[config.mk]
export PLATFORM = asap7
export DESIGN_NAME = lsu
export DESIGN_NICKNAME = d
export VERILOG_FILES = /design/src/rtl/lsu.sv
export SDC_FILE = /design/constraint.sdc
export NUM_CORES = 1
export LEC_CHECK = 0
export CAP_MARGIN = 15
export CELL_PAD_IN_SITES_DETAIL_PLACEMENT = 1
export CELL_PAD_IN_SITES_GLOBAL_PLACEMENT = 2
export CORE_ASPECT_RATIO = 1.25
export CORE_UTILIZATION = 41
export CORNER = TC
export DETAILED_ROUTE_END_ITERATION = 10
export DONT_BUFFER_PORTS = 1
export HOLD_SLACK_MARGIN = 6.0
export PLACE_DENSITY = 0.8
export SYNTH_ARGS = -nofsm -noshare
export SYNTH_HDL_FRONTEND = slang
export SYNTH_SLANG_ARGS = --single-unit
[constraint.sdc]
# times in ps, capacitances in fF
create_clock -name clk -period 385 [get_ports clk]
set_input_delay 77 -clock clk [delete_from_list [all_inputs] [get_ports clk]]
set_output_delay 77 -clock clk [all_outputs]
set_load 5 [all_outputs]
[src/rtl/lsu.sv]
// rtl/lsu.sv - RV32I MEM-stage load/store unit: bus handshake, lane placement,
// load extension, misalign/illegal-funct3/timeout detection and pipeline stall.
module lsu #(
  parameter int TIMEOUT_CYC = 255
) (
  input  logic        clk,
  input  logic        rst_n,
  input  logic        req_valid,
  input  logic        req_store,
  input  logic [2:0]  req_funct3,
  input  logic [31:0] req_addr,
  input  logic [31:0] req_wdata,
  output logic        stall,
  output logic        rsp_valid,
  output logic [31:0] rsp_rdata,
  output logic        rsp_err,
  output logic [1:0]  rsp_cause,
  output logic        mem_req,
  output logic        mem_we,
  output logic [31:0] mem_addr,
  output logic [3:0]  mem_be,
  output logic [31:0] mem_wdata,
  input  logic        mem_ready,
  input  logic        mem_rvalid,
  input  logic [31:0] mem_rdata
);

  localparam int CW = (TIMEOUT_CYC > 1) ? $clog2(TIMEOUT_CYC + 1) : 1;
  localparam logic [CW:0] TO_LIM = TIMEOUT_CYC[CW:0];

  localparam logic [1:0] CAUSE_NONE    = 2'b00;
  localparam logic [1:0] CAUSE_MISALIGN = 2'b01;
  localparam logic [1:0] CAUSE_TIMEOUT = 2'b10;
  localparam logic [1:0] CAUSE_ILLEGAL = 2'b11;

  typedef enum logic [1:0] {
    S_IDLE,
    S_REQ,
    S_WAIT_R,
    S_DONE
  } state_t;

  state_t        state_q, state_d;
  logic [CW-1:0] cnt_q, cnt_d;
  logic          store_q, store_d;
  logic [2:0]    f3_q, f3_d;
  logic [31:0]   addr_q, addr_d;
  logic [31:0]   wdata_q, wdata_d;
  logic [1:0]    cause_q, cause_d;
  logic [31:0]   rdata_q, rdata_d;

  logic          f3_legal;
  logic          misaligned;
  logic [CW:0]   cnt_inc;
  logic          timeout_hit;
  logic [3:0]    be_lat;
  logic [31:0]   wd_lat;
  logic [31:0]   rd_shift;
  logic [31:0]   rd_fmt;

  // Classification looks at the live request; it only steers the IDLE transition.
  always_comb begin
    f3_legal = 1'b0;
    case (req_funct3)
      3'b000, 3'b001, 3'b010: f3_legal = 1'b1;
      3'b100, 3'b101:         f3_legal = ~req_store;
      default:                f3_legal = 1'b0;
    endcase
    misaligned = ((req_funct3[1:0] == 2'b01) && req_addr[0]) ||
                 ((req_funct3[1:0] == 2'b10) && (req_addr[1:0] != 2'b00));
  end

  assign cnt_inc     = {1'b0, cnt_q} + {{CW{1'b0}}, 1'b1};
  assign timeout_hit = (TIMEOUT_CYC != 0) && (cnt_inc == TO_LIM);

  always_comb begin
    be_lat = 4'b0000;
    wd_lat = 32'h0;
    case (f3_q[1:0])
      2'b00: begin
        be_lat = 4'b0001 << addr_q[1:0];
        wd_lat = {4{wdata_q[7:0]}};
      end
      2'b01: begin
        be_lat = 4'b0011 << addr_q[1:0];
        wd_lat = {2{wdata_q[15:0]}};
      end
      2'b10: begin
        be_lat = 4'b1111;
        wd_lat = wdata_q;
      end
      default: begin
        be_lat = 4'b0000;
        wd_lat = 32'h0;
      end
    endcase
    if (!store_q) wd_lat = 32'h0;
  end

  always_comb begin
    rd_shift = mem_rdata >> {addr_q[1:0], 3'b000};
    case (f3_q)
      3'b000:  rd_fmt = {{24{rd_shift[7]}}, rd_shift[7:0]};
      3'b001:  rd_fmt = {{16{rd_shift[15]}}, rd_shift[15:0]};
      3'b100:  rd_fmt = {24'h0, rd_shift[7:0]};
      3'b101:  rd_fmt = {16'h0, rd_shift[15:0]};
      default: rd_fmt = mem_rdata;
    endcase
  end

  always_comb begin
    state_d = state_q;
    cnt_d   = cnt_q;
    store_d = store_q;
    f3_d    = f3_q;
    addr_d  = addr_q;
    wdata_d = wdata_q;
    cause_d = cause_q;
    rdata_d = rdata_q;
    case (state_q)
      S_IDLE: begin
        if (req_valid) begin
          store_d = req_store;
          f3_d    = req_funct3;
          addr_d  = req_addr;
          wdata_d = req_wdata;
          if (!f3_legal) begin
            state_d = S_DONE;
            cause_d = CAUSE_ILLEGAL;
            rdata_d = 32'h0;
          end else if (misaligned) begin
            state_d = S_DONE;
            cause_d = CAUSE_MISALIGN;
            rdata_d = 32'h0;
          end else begin
            state_d = S_REQ;
            cause_d = CAUSE_NONE;
            cnt_d   = '0;
          end
        end
      end
      S_REQ: begin
        cnt_d = cnt_inc[CW-1:0];
        // Acceptance beats a coincident timeout.
        if (mem_ready) begin
          if (store_q) begin
            state_d = S_DONE;
            rdata_d = 32'h0;
          end else begin
            state_d = S_WAIT_R;
          end
        end else if (timeout_hit) begin
          state_d = S_DONE;
          cause_d = CAUSE_TIMEOUT;
          rdata_d = 32'h0;
        end
      end
      S_WAIT_R: begin
        cnt_d = cnt_inc[CW-1:0];
        if (mem_rvalid) begin
          state_d = S_DONE;
          rdata_d = rd_fmt;
        end else if (timeout_hit) begin
          state_d = S_DONE;
          cause_d = CAUSE_TIMEOUT;
          rdata_d = 32'h0;
        end
      end
      S_DONE: begin
        state_d = S_IDLE;
      end
      default: begin
        state_d = S_IDLE;
      end
    endcase
  end

  always_ff @(posedge clk or negedge rst_n) begin
    if (!rst_n) begin
      state_q <= S_IDLE;
      cnt_q   <= '0;
      store_q <= 1'b0;
      f3_q    <= 3'b000;
      addr_q  <= 32'h0;
      wdata_q <= 32'h0;
      cause_q <= CAUSE_NONE;
      rdata_q <= 32'h0;
    end else begin
      state_q <= state_d;
      cnt_q   <= cnt_d;
      store_q <= store_d;
      f3_q    <= f3_d;
      addr_q  <= addr_d;
      wdata_q <= wdata_d;
      cause_q <= cause_d;
      rdata_q <= rdata_d;
    end
  end

  // Bus outputs are gated by REQ so idle/reset values are all zero.
  assign mem_req   = (state_q == S_REQ);
  assign mem_we    = mem_req & store_q;
  assign mem_addr  = mem_req ? {addr_q[31:2], 2'b00} : 32'h0;
  assign mem_be    = mem_req ? be_lat : 4'b0000;
  assign mem_wdata = mem_req ? wd_lat : 32'h0;

  assign rsp_valid = (state_q == S_DONE);
  assign rsp_err   = rsp_valid && (cause_q != CAUSE_NONE);
  assign rsp_cause = rsp_valid ? cause_q : CAUSE_NONE;
  assign rsp_rdata = rdata_q;
  assign stall     = req_valid && (state_q != S_DONE);

endmodule

# After elaboration in Yosys (flattened, before gate mapping)
# Cells that the tools add are included.
# classes
add_sub_neg	1
eq_ne	23
shift	3
muxes	36
bitwise	2
reduce_logical	20
# ops
cell	n
two-way mux 32 bit	10
case mux 32 bit (3 select lines)	2
case mux 32 bit (4 select lines)	1
>> shifter 32 x 5 -> 16 bit	1
two-way mux 2 bit	12
two-way mux 8 bit	3
case mux 8 bit (2 select lines)	1
equality test 3 bit, second input constant	4
inequality test 2 bit, second input constant	6
case mux 4 bit (3 select lines)	1
AND reduction 4 bit	3
adder 8 x 1 -> 9 bit, second input constant	1
equality test 9 x 8 -> 1 bit, second input constant	1
equality test 2 bit, second input constant	4
case mux 2 bit (4 select lines)	1
equality test 2 x 1 -> 1 bit, second input constant	3
equality test 3 x 1 -> 1 bit, second input constant	2
zero test 3 bit	2
case mux 2 bit (3 select lines)	1
nonzero test 2 bit	3
logical AND 1 bit	4
zero test 2 bit	2
two-way mux 4 bit	1
OR reduction 2 bit	2
13 further kinds	14
# word_totals
regBits	112
inputBits	105
out_inout_bits	107

# Logic depth before layout (Yosys ltp)
# Gate-level depths: netlist (run 1).
# depth
depth_word	7
depth_mapped	8
depth_no_buf	6

# Worst setup path before layout (run 1)
# Ideal clock, no wire load.
# synth_path
kind	reg2out
from	register f3_q[0]
to	output port mem_wdata[10]
arrival_time_ps	263.7
path_slack_ps	44.3
path_stages_with_launch	7
path_buffers	2
path_cell_list	DFFASRHQNx1 -> BUFx2 -> NAND2x1 -> AND2x2 -> BUFx3 -> OAI22x1 -> AND2x2
# synth_between
elab_chain_len	4
# synth_rtl
item	line_no	rtl
start, declared	46	logic [2:0] f3_q, f3_d;
start signal, assigned	183	f3_q <= 3'b000;
start signal, assigned	192	f3_q <= f3_d;
equality test 2 bit (tied with other cells)	79	case (f3_q[1:0])
case mux 32 bit (3 select lines) (*)	79	
two-way mux 32 bit (*)	97	if (!store_q) wd_lat = 32'h0;
two-way mux 32 bit (*)	205	assign mem_wdata = mem_req ? wd_lat : 32'h0;
end, declared	22	output logic [31:0] mem_wdata,
# Every way passes the cells marked *; elsewhere a longest branch is shown, timed or not.

# Final worst setup path (run 1)
# layout_path
from	register f3_q[1]
to	output port mem_wdata[24]
# Same word-level chain as after synthesis.

==> flow_summary.toml, run 1 <==
[pwr]
vdd_drop_max_uv = 5400
p_sw_mw = 1.06
swShare_pct = 46.9
power_mw = 2.26
intPower_mw = 1.20
p_seq_share_pct = 30.2
combPwrFrac_pct = 61.3
p_leak_nw = 81.4
power_density_mw_per_mm2 = 19300
clock_power_share_pct = 8.5

[route]
post_drt_wl_per_cell_microns = 2.61
drc = 0
viasPerCell = 7.20
drtIter0Drc = 154
dr.pass1.iters = 4
ant_nets = 0
wl_microns = 2710
vias = 7476

[setup_path]
cp.required_ps = 308
r2r_slack_ps = 36
worstPathMaxFanout = 5
cp.arrival_ps = 305
crit_type = "register to primary output"
crit_path_start_kind = "register"
crit_path_end_kind = "primary output"

[cells_and_area]
final_cells = 1039
fillers = 1577
seqCellArea_sq_um = 42.5
diodes = 0
post-route-util_pct = 50.3
multi_input_area_sq_um = 47.3
area_growth_syn_to_layout_pct = 21.7
drive_gt1_share_pct = 34.4
fin_nets = 1013

[logic_synthesis]
synth_top_cells_by_area = "DFFASRHQNx1 (44%), NOR2x1 (11%), AO21x1 (9.0%), OAI22x1 (4.2%), INVx1 (3.2%)"
ys_ff_latch = 112
ys_warn_count = 1
synth-xor-area-share_pct = 0.167
synth_cells = 684
synth_area_sq_um = 96.1
yosys.area.top_type = "DFFASRHQNx1"
synth_compound_gate_area_share_pct = 28.3
synth_area_per_cell_sq_um = 0.140
synth_comb_area_leader = "compound AO/OA/AOI/OAI gates"
ys_async_sr_fraction_pct = 100
synth_seq_area_share_pct = 44.2
synth.top_cell.area_share_pct = 44.2
synthAdderAreaFrac_pct = 0
yosys.area_share.simple_pct = 19.0
synth_cell_types = 36
synth-main-ff-cell = "DFFASRHQNx1"

[clock_network]
clk_latency_ps = 71
cts.clk_slew.worst_paths_ps = 33
cts_sinks = 112
clk_path_buf_depth = 2
cts_tree = "done"
cts_buffers = 9
htreeDepth = 3
cts_root_buf = "BUFx4"

[placement]
place_hpwl_microns = 1880
routabilityCongestion = 0.563
place_inst = 932
portBuffers = 0

[sta]
drv_slew = 0
period_share_pct = 99.1
setup_violations = 0
clock_skew_ps = 5.50
timing.fmax_ghz = 2.62
grt_setup_unrepaired = "true"
slew_headroom_pct = 17.8
min_period_ps = 382
hold_violations = 0
tightestPinTransition_ps = 263

[floorplan]
die_area_sq_um = 300
core_sq_um = 232
start_util_pct = 41.3
pin_count = 212
die_w_microns = 15.7
die_h_microns = 19.1
rows = 63

[outcome]
status = "complete, no violations"

[global_routing]
grt.overflow.total = 0
grt_start_max_net_pins = 113
grt_pass1_wl_microns = 4020
grt_pass1_vias = 7015
grt_use_total_pct = 10.7

[hold_path]
min_path_type = "input port to async pin"

[run]
drv_cap = 0
## power by group through the flow
stage	sequential [mW]	clock (mW)	combinational, mW
3_3_place_gp	0.690	0	1.24
4_1_cts	0.684	0.195	1.31
5_1_grt	0.693	0.204	1.44
6_report	0.683	0.192	1.38
2_1_floorplan	0.666	0	1.14
3_5_place_dp	0.694	0	1.25
## worst paths after layout
| path | startpoint | end | depth (start not counted) |
|---|---|---|---|
| setup / recovery | f3_q[1]$_DFFE_PN0P_ | mem_wdata[24] | 7 |
| hold / removal | rst_n | cnt_q[1]$_DFFE_PN0P_ | 1 |
| setup reg to reg | addr_q[1]$_DFFE_PN0P_ | rsp_rdata[29]$_DFFE_PN0P_ | 7 |
| hold reg to reg | rsp_rdata[2]$_DFFE_PN0P_ | rsp_rdata[2]$_DFFE_PN0P_ | 1 |
| max in group asynchronous | rst_n | wdata_q[13]$_DFFE_PN0P_ | 1 |
| min in group clk | mem_rdata[24] | rsp_rdata[24]$_DFFE_PN0P_ | 3 |
## worst max-delay path, cell delays in order (launching register included)
cell         delay (ps)
DFFASRHQNx1          78
INVx2                24
BUFx4f               26
OR2x2                22
OA21x2               22
OA22x2               26
NOR2x2               11
BUFx6f               22
## layout make-up
class,instances,share of cell area (%)
repair buffers,153,11.5
clock buffers,11,1.13
multi-input cells,446,40.4
flip-flops and latches,112,36.3
clock inverters,5,0.386
inverters,72,2.80
tie cells,114,4.26
well taps,126,3.14
## kinds of logic (layout without fill, tap and decap cells)
kind of cell,after synthesis,in the layout
buf+inv,125,241
xor+xnor,1,1
simple gates,205,206
other cells,2,114
flops,112,112
compound gates,239,239
## timing repair
action                                 4_1_cts  5_1_grt
cloned                                       3        2
setup buffers                                6       14
setup endpoints to repair                   65       65
endpoints found under the hold margin      175        2
pin swaps                                    0        7
hold buffers                                64        2
## state kept, by name, summed over array words and instances, names as in the netlist
signal,cells
addr_q,32
cause_q,2
cnt_q,8
f3_q,3
rsp_rdata,32
state_q,2
store_q,1
wdata_q,32
## metal layers
| metal | wire length, microns | vias up | global-route usage [%] |
|---|---|---|---|
| M1 | - | 2658 | - |
| M2 | 879 | 4171 | 20.9 |
| M3 | 1360 | 510 | 22.6 |
| M4 | 295 | 135 | 4.63 |
| M5 | 171 | 2 | 4.38 |
| M6 | 0 | 0 | 0 |
| M7 | 0 | - | 0 |
## metrics by stage
step | setup TNS [ps] | instance area, sq um | hold WS [ps] | worst slack, ps
3_5_place_dp | 0 | 106 | 58.6 | 44.8
6_report | 0 | 117 | 6.22 | 3.48
2_1_floorplan | 0 | 101 | 54.8 | 44.3
3_3_place_gp | 0 | 106 | 57.0 | 53.3
4_1_cts | -17.4 | 114 | 7.21 | -2.62
5_1_grt | -120 | 117 | 8.59 | -10.1
## synthesized netlist by cell type (all sizes together), types with 8 or more instances
master     number
AND2           32
OA211           8
AO32            8
AO21           99
OR2            20
BUF            53
OR3             8
OA21           26
OAI21          10
AO22           30
OA22            9
NAND2          13
NOR2          120
OAI22          28
AO221           8
DFFASRHQN     112
INV            72
## cell usage in the layout, fill, tap and decap left out, types with 7 or more instances in the layout
cell type / instances
AND2x2: 22
AND2x4: 10
AO21x1: 98
AO221x1: 8
AO222x2: 7
AO22x1: 10
AO22x2: 20
AO32x1: 8
BUFx2: 66
BUFx3: 68
BUFx4: 11
BUFx6f: 14
DFFASRHQNx1: 112
INVx1: 66
NAND2x1: 11
NOR2x1: 108
NOR2x2: 12
OA211x2: 8
OA21x2: 26
OA22x2: 9
OAI21x1: 10
OAI22x1: 28
OR2x2: 19
OR3x1: 8
TIEHIx1: 112
Note: power is estimated with default switching activity, not from simulation.
==> run 2, diff against run 1 <==
Settings changed: CORE_UTILIZATION 41 to 39, PLACE_DENSITY 0.8 to 0.77.
==> flow_summary.toml, run 2 (synthesized netlist as in run 1, its figures left out) <==
[route]
wl_microns = 2640
ant_nets = 0
vias = 7279
drc = 0
post_drt_wl_per_cell_microns = 2.56
drtIter0Drc = 170
viasPerCell = 7.05
dr.pass1.iters = 4

[clock_network]
htreeDepth = 3
cts_root_buf = "BUFx4"
cts.clk_slew.worst_paths_ps = 31
cts_sinks = 112
clk_path_buf_depth = 2
cts_buffers = 9
clk_latency_ps = 70
cts_tree = "done"

[cells_and_area]
fillers = 1579
fin_nets = 1004
final_cell_mix = "NOR2x1 (112), DFFASRHQNx1 (112), TIEHIx1 (112), AO21x1 (97)"
final_area_sq_um = 116
post-route-util_pct = 48.0
area_growth_syn_to_layout_pct = 20.6
diodes = 0
drive_gt1_share_pct = 33.7

[sta]
min_period_ps = 371
timing.fmax_ghz = 2.69
worst_slack_ps = 13.5
hold_violations = 0
period_share_pct = 96.5
drv_slew = 0
grt_setup_unrepaired = "false"
slew_headroom_pct = 13.2
tightestPinTransition_ps = 278
setup_tns_ps = 0
setup_violations = 0
clock_skew_ps = 5.42

[placement]
place_hpwl_microns = 1870
routabilityCongestion = 0.565
portBuffers = 0
dpl_cell_area_sq_um = 105
pre_cts_ws_ps = 31.6

[setup_path]
r2r_cells = 6
cp.arrival_ps = 295
crit_path_end_kind = "primary output"
r2r-start = "state_q[1]$_DFFE_PN0P_"
regToRegEndpoint = "rsp_rdata[13]$_DFFE_PN0P_"
cp.required_ps = 308
worstPathMaxFanout = 17
r2r_slack_ps = 49
crit_path_start_kind = "register"
crit_type = "register to primary output"

[floorplan]
pin_count = 212
core_sq_um = 242
start_util_pct = 39.8
die_h_microns = 19.5
rows = 64
die_area_sq_um = 314
die_w_microns = 16.0

[hold_path]
min_path_type = "input port to register"
hp-start = "mem_rdata[15]"
hold-path-cell-count = 1
holdPathEnd = "rsp_rdata[15]$_DFFE_PN0P_"

[pwr]
power_density_mw_per_mm2 = 19300
p_leak_nw = 78.9
vdd_drop_max_uv = 4380

[global_routing]
grt_use_total_pct = 10.1
grt_pass1_wl_microns = 4000
grt.overflow.total = 0
grt_start_max_net_pins = 113
grt_pass1_vias = 7101

[outcome]
status = "complete, no violations"

[run]
drv_cap = 0
run 2: changes by cell type in the layout (fill, tap and decap cells not counted), sizes merged:
cell  previous run  this run
INV             77        78
BUF            164       154
run 2: what timing repair did:
action | 4_1_cts | 5_1_grt
gates cloned | 3 | 3
setup buffers | 6 | 10
hold buffers | 63 | 3
pin swaps | 1 | 5
hold endpoints to repair | 174 | 3
setup endpoints to repair | 66 | 62
run 2: worst max path at each step:
stage,startpoint,end,cells past startpoint
after CTS,f3_q[1]$_DFFE_PN0P_,mem_wdata[24],5
after global placement,f3_q[1]$_DFFE_PN0P_,mem_wdata[9],5
after global routing,f3_q[0]$_DFFE_PN0P_,mem_wdata[28],7
after detailed placement,state_q[1]$_DFFE_PN0P_,rsp_rdata[8]$_DFFE_PN0P_,6
after floorplan,f3_q[0]$_DFFE_PN0P_,mem_wdata[10],6
final,f3_q[0]$_DFFE_PN0P_,mem_wdata[28],7
run 2: power breakdown:
part | total (mW) | switching, mW | internal (mW)
clock network | 0.184 | 0.115 | 0.0695
registers | 0.680 | 0.137 | 0.542
logic | 1.37 | 0.789 | 0.584
total | 2.24 | 1.04 | 1.20
run 2: area by class of cell:
cell class | instances | area [sq um] | share of cell area [%]
clock buffers | 12 | 1.37 | 1.18
clock inverters | 4 | 0.321 | 0.277
inverters | 72 | 3.30 | 2.84
multi-input cells | 446 | 46.9 | 40.5
flip-flops and latches | 112 | 42.5 | 36.6
well taps | 128 | 3.73 | 3.22
tie cells | 114 | 4.99 | 4.30
repair buffers | 142 | 12.7 | 11.0
repair inverters | 2 | 0.117 | 0.101
run 2: worst max-delay path, cell delays in order (launching register included):
cell,delay (ps)
DFFASRHQNx1,78
INVx3,18
BUFx12f,22
NAND2x2,13
BUFx4f,24
OA22x2,28
NOR2x1,15
BUFx6f,22
run 2: layer usage:
| layer | global-route usage, % | part of all wire (%) | up-vias | routed length, microns |
|---|---|---|---|---|
| M2 | 19.8 | 34 | 4023 | 890 |
| M5 | 4.18 | 6.4 | 0 | 169 |
| M4 | 4.89 | 11 | 129 | 301 |
| M6 | 0 | 0 | 0 | 0 |
| M1 | - | - | 2640 | - |
| M7 | 0 | 0 | - | 0 |
| M3 | 20.4 | 48 | 487 | 1280 |
run 2: stage by stage:
step | cells | hold WS, ps | total power, mW
CTS | 1016 | 6.33 | 2.19
global route | 1032 | 6.25 | 2.32
detailed placement | 928 | 57.3 | 1.94
global placement | 928 | 56.7 | 1.92
finish | 1032 | 12.0 | 2.24
floorplan | 796 | 54.8 | 1.81
==> run 3, diff against run 2 <==
Settings changed: ABC_AREA set to 0, SETUP_SLACK_MARGIN set to 20.0.
==> flow_summary.toml, run 3 (synthesized netlist as in run 1, its figures left out) <==
[outcome]
status = "complete, no violations"

[cells_and_area]
drive_gt1_share_pct = 35.8
final_area_sq_um = 119
fillers = 1592
area_growth_syn_to_layout_pct = 23.8
final_cell_mix = "DFFASRHQNx1 (112), TIEHIx1 (112), NOR2x1 (102), AO21x1 (97)"
fin_nets = 1016
diodes = 0

[route]
post_drt_wl_per_cell_microns = 2.55
wl_microns = 2660
ant_nets = 0
viasPerCell = 7.08
drc = 0
drtIter0Drc = 135
dr.pass1.iters = 4
vias = 7392

[global_routing]
grt_start_max_net_pins = 113
grt_pass1_vias = 7176
grt.overflow.total = 0
grt_use_total_pct = 10.2
grt_pass1_wl_microns = 4060

[pwr]
power_density_mw_per_mm2 = 19500
combPwrFrac_pct = 62.5
p_sw_mw = 1.07
p_seq_share_pct = 29.5
swShare_pct = 46.2
vdd_drop_max_uv = 4210
power_mw = 2.32
intPower_mw = 1.25
clock_power_share_pct = 8.0
p_leak_nw = 84.0

[placement]
routabilityCongestion = 0.565
place_hpwl_microns = 1870
portBuffers = 0
dpl_cell_area_sq_um = 105

[sta]
slew_headroom_pct = 27.5
fin_hold_ws_ps = 12.3
grt_setup_unrepaired = "true"
period_share_pct = 96.7
timing.fmax_ghz = 2.69
setup_violations = 0
min_period_ps = 372
drv_slew = 0
setup_tns_ps = 0
clock_skew_ps = 7.24
hold_violations = 0
tightestPinTransition_ps = 232

[setup_path]
critPathTopFamily = "flip-flops"
crit_type = "register to primary output"
critPathBufInv = 3
crit_path_end_kind = "primary output"
worstPathMaxFanout = 4
cp_cell_sequence = "BUFx3 > INVx3 > OR2x2 > OA21x2 > OA22x2 > NOR2x1 > BUFx6f"
cp.arrival_ps = 295
cpMaxStageDelayCell = "DFFASRHQNx1"
cpPeakStageDelay_ps = 80
cp.required_ps = 308
r2r_slack_ps = 41
crit_path_start_kind = "register"
r2r_cells = 7
r2r-start = "state_q[1]$_DFFE_PN0P_"
regToRegEndpoint = "rsp_rdata[13]$_DFFE_PN0P_"

[floorplan]
pin_count = 212
rows = 64
die_area_sq_um = 314
core_sq_um = 242
start_util_pct = 39.8
die_h_microns = 19.5
die_w_microns = 16.0

[hold_path]
hp-start = "mem_rdata[15]"
holdPathEnd = "rsp_rdata[15]$_DFFE_PN0P_"
min_path_type = "input port to register"
hold-path-cell-count = 1

[clock_network]
cts_tree = "done"
cts_buffers = 9
htreeDepth = 3
clk_latency_ps = 71
clk_path_buf_depth = 2
cts.clk_slew.worst_paths_ps = 34
cts_sinks = 112
cts_root_buf = "BUFx4"

[run]
drv_cap = 0
run 3: cell types whose count changed in the layout (fill, tap and decap cells not counted), moves of 2 or more:
cell / previous run / this run
OR2x2: 19 / 17
OR2x6: 2 / 4
BUFx3: 58 / 62
BUFx4: 12 / 10
AND2x4: 5 / 10
NOR2x2: 8 / 18
AND2x2: 27 / 22
BUFx6f: 10 / 19
NOR2x1: 112 / 102
run 3: cell type report:
| class | instances | area [sq um] | share of cell area [%] |
|---|---|---|---|
| repair inverters | 2 | 0.131 | 0.110 |
| clock inverters | 4 | 0.321 | 0.270 |
| multi-input cells | 446 | 48.0 | 40.3 |
| tie cells | 114 | 4.99 | 4.19 |
| clock buffers | 12 | 1.37 | 1.15 |
| repair buffers | 154 | 14.6 | 12.2 |
| well taps | 128 | 3.73 | 3.14 |
| flip-flops and latches | 112 | 42.5 | 35.7 |
| inverters | 72 | 3.40 | 2.86 |
run 3: per-layer routing:
layer | GRT usage, % | up-vias | routed length [microns]
M4 | 5.11 | 129 | 308
M3 | 20.6 | 497 | 1300
M5 | 4.28 | 0 | 167
M7 | 0 | - | 0
M2 | 20.2 | 4102 | 882
M1 | - | 2664 | -
M6 | 0 | 0 | 0
run 3: through the flow:
stage,util (%),worst slack [ps],cells
4_1_cts,48.3,13.1,1036
5_1_grt,49.2,3.05,1044
3_5_place_dp,43.6,31.6,928
2_1_floorplan,-,44.3,796
3_3_place_gp,43.6,41.0,928
6_report,49.2,12.8,1044
run 3: power groups by stage:
stage	clock, mW	combinational, mW	sequential, mW
6_report	0.185	1.45	0.684
5_1_grt	0.197	1.51	0.693
4_1_cts	0.188	1.41	0.681
3_5_place_dp	0	1.25	0.692
3_3_place_gp	0	1.23	0.688
2_1_floorplan	0	1.14	0.666
run 3: worst max-delay path by stage:
stage,cells past startpoint,to,startpoint
after floorplan,6,mem_wdata[10],f3_q[0]$_DFFE_PN0P_
after global placement,5,mem_wdata[9],f3_q[1]$_DFFE_PN0P_
after detailed placement,6,rsp_rdata[8]$_DFFE_PN0P_,state_q[1]$_DFFE_PN0P_
final,7,mem_wdata[28],f3_q[1]$_DFFE_PN0P_
after global routing,7,mem_wdata[28],f3_q[1]$_DFFE_PN0P_
after CTS,7,mem_wdata[24],f3_q[1]$_DFFE_PN0P_
run 3: timing repair:
item,in CTS,in global routing
pin swaps,11,21
hold buffers,63,2
setup buffers,24,6
setup endpoints to repair,66,62
cloned,5,0
hold endpoints to repair,174,2
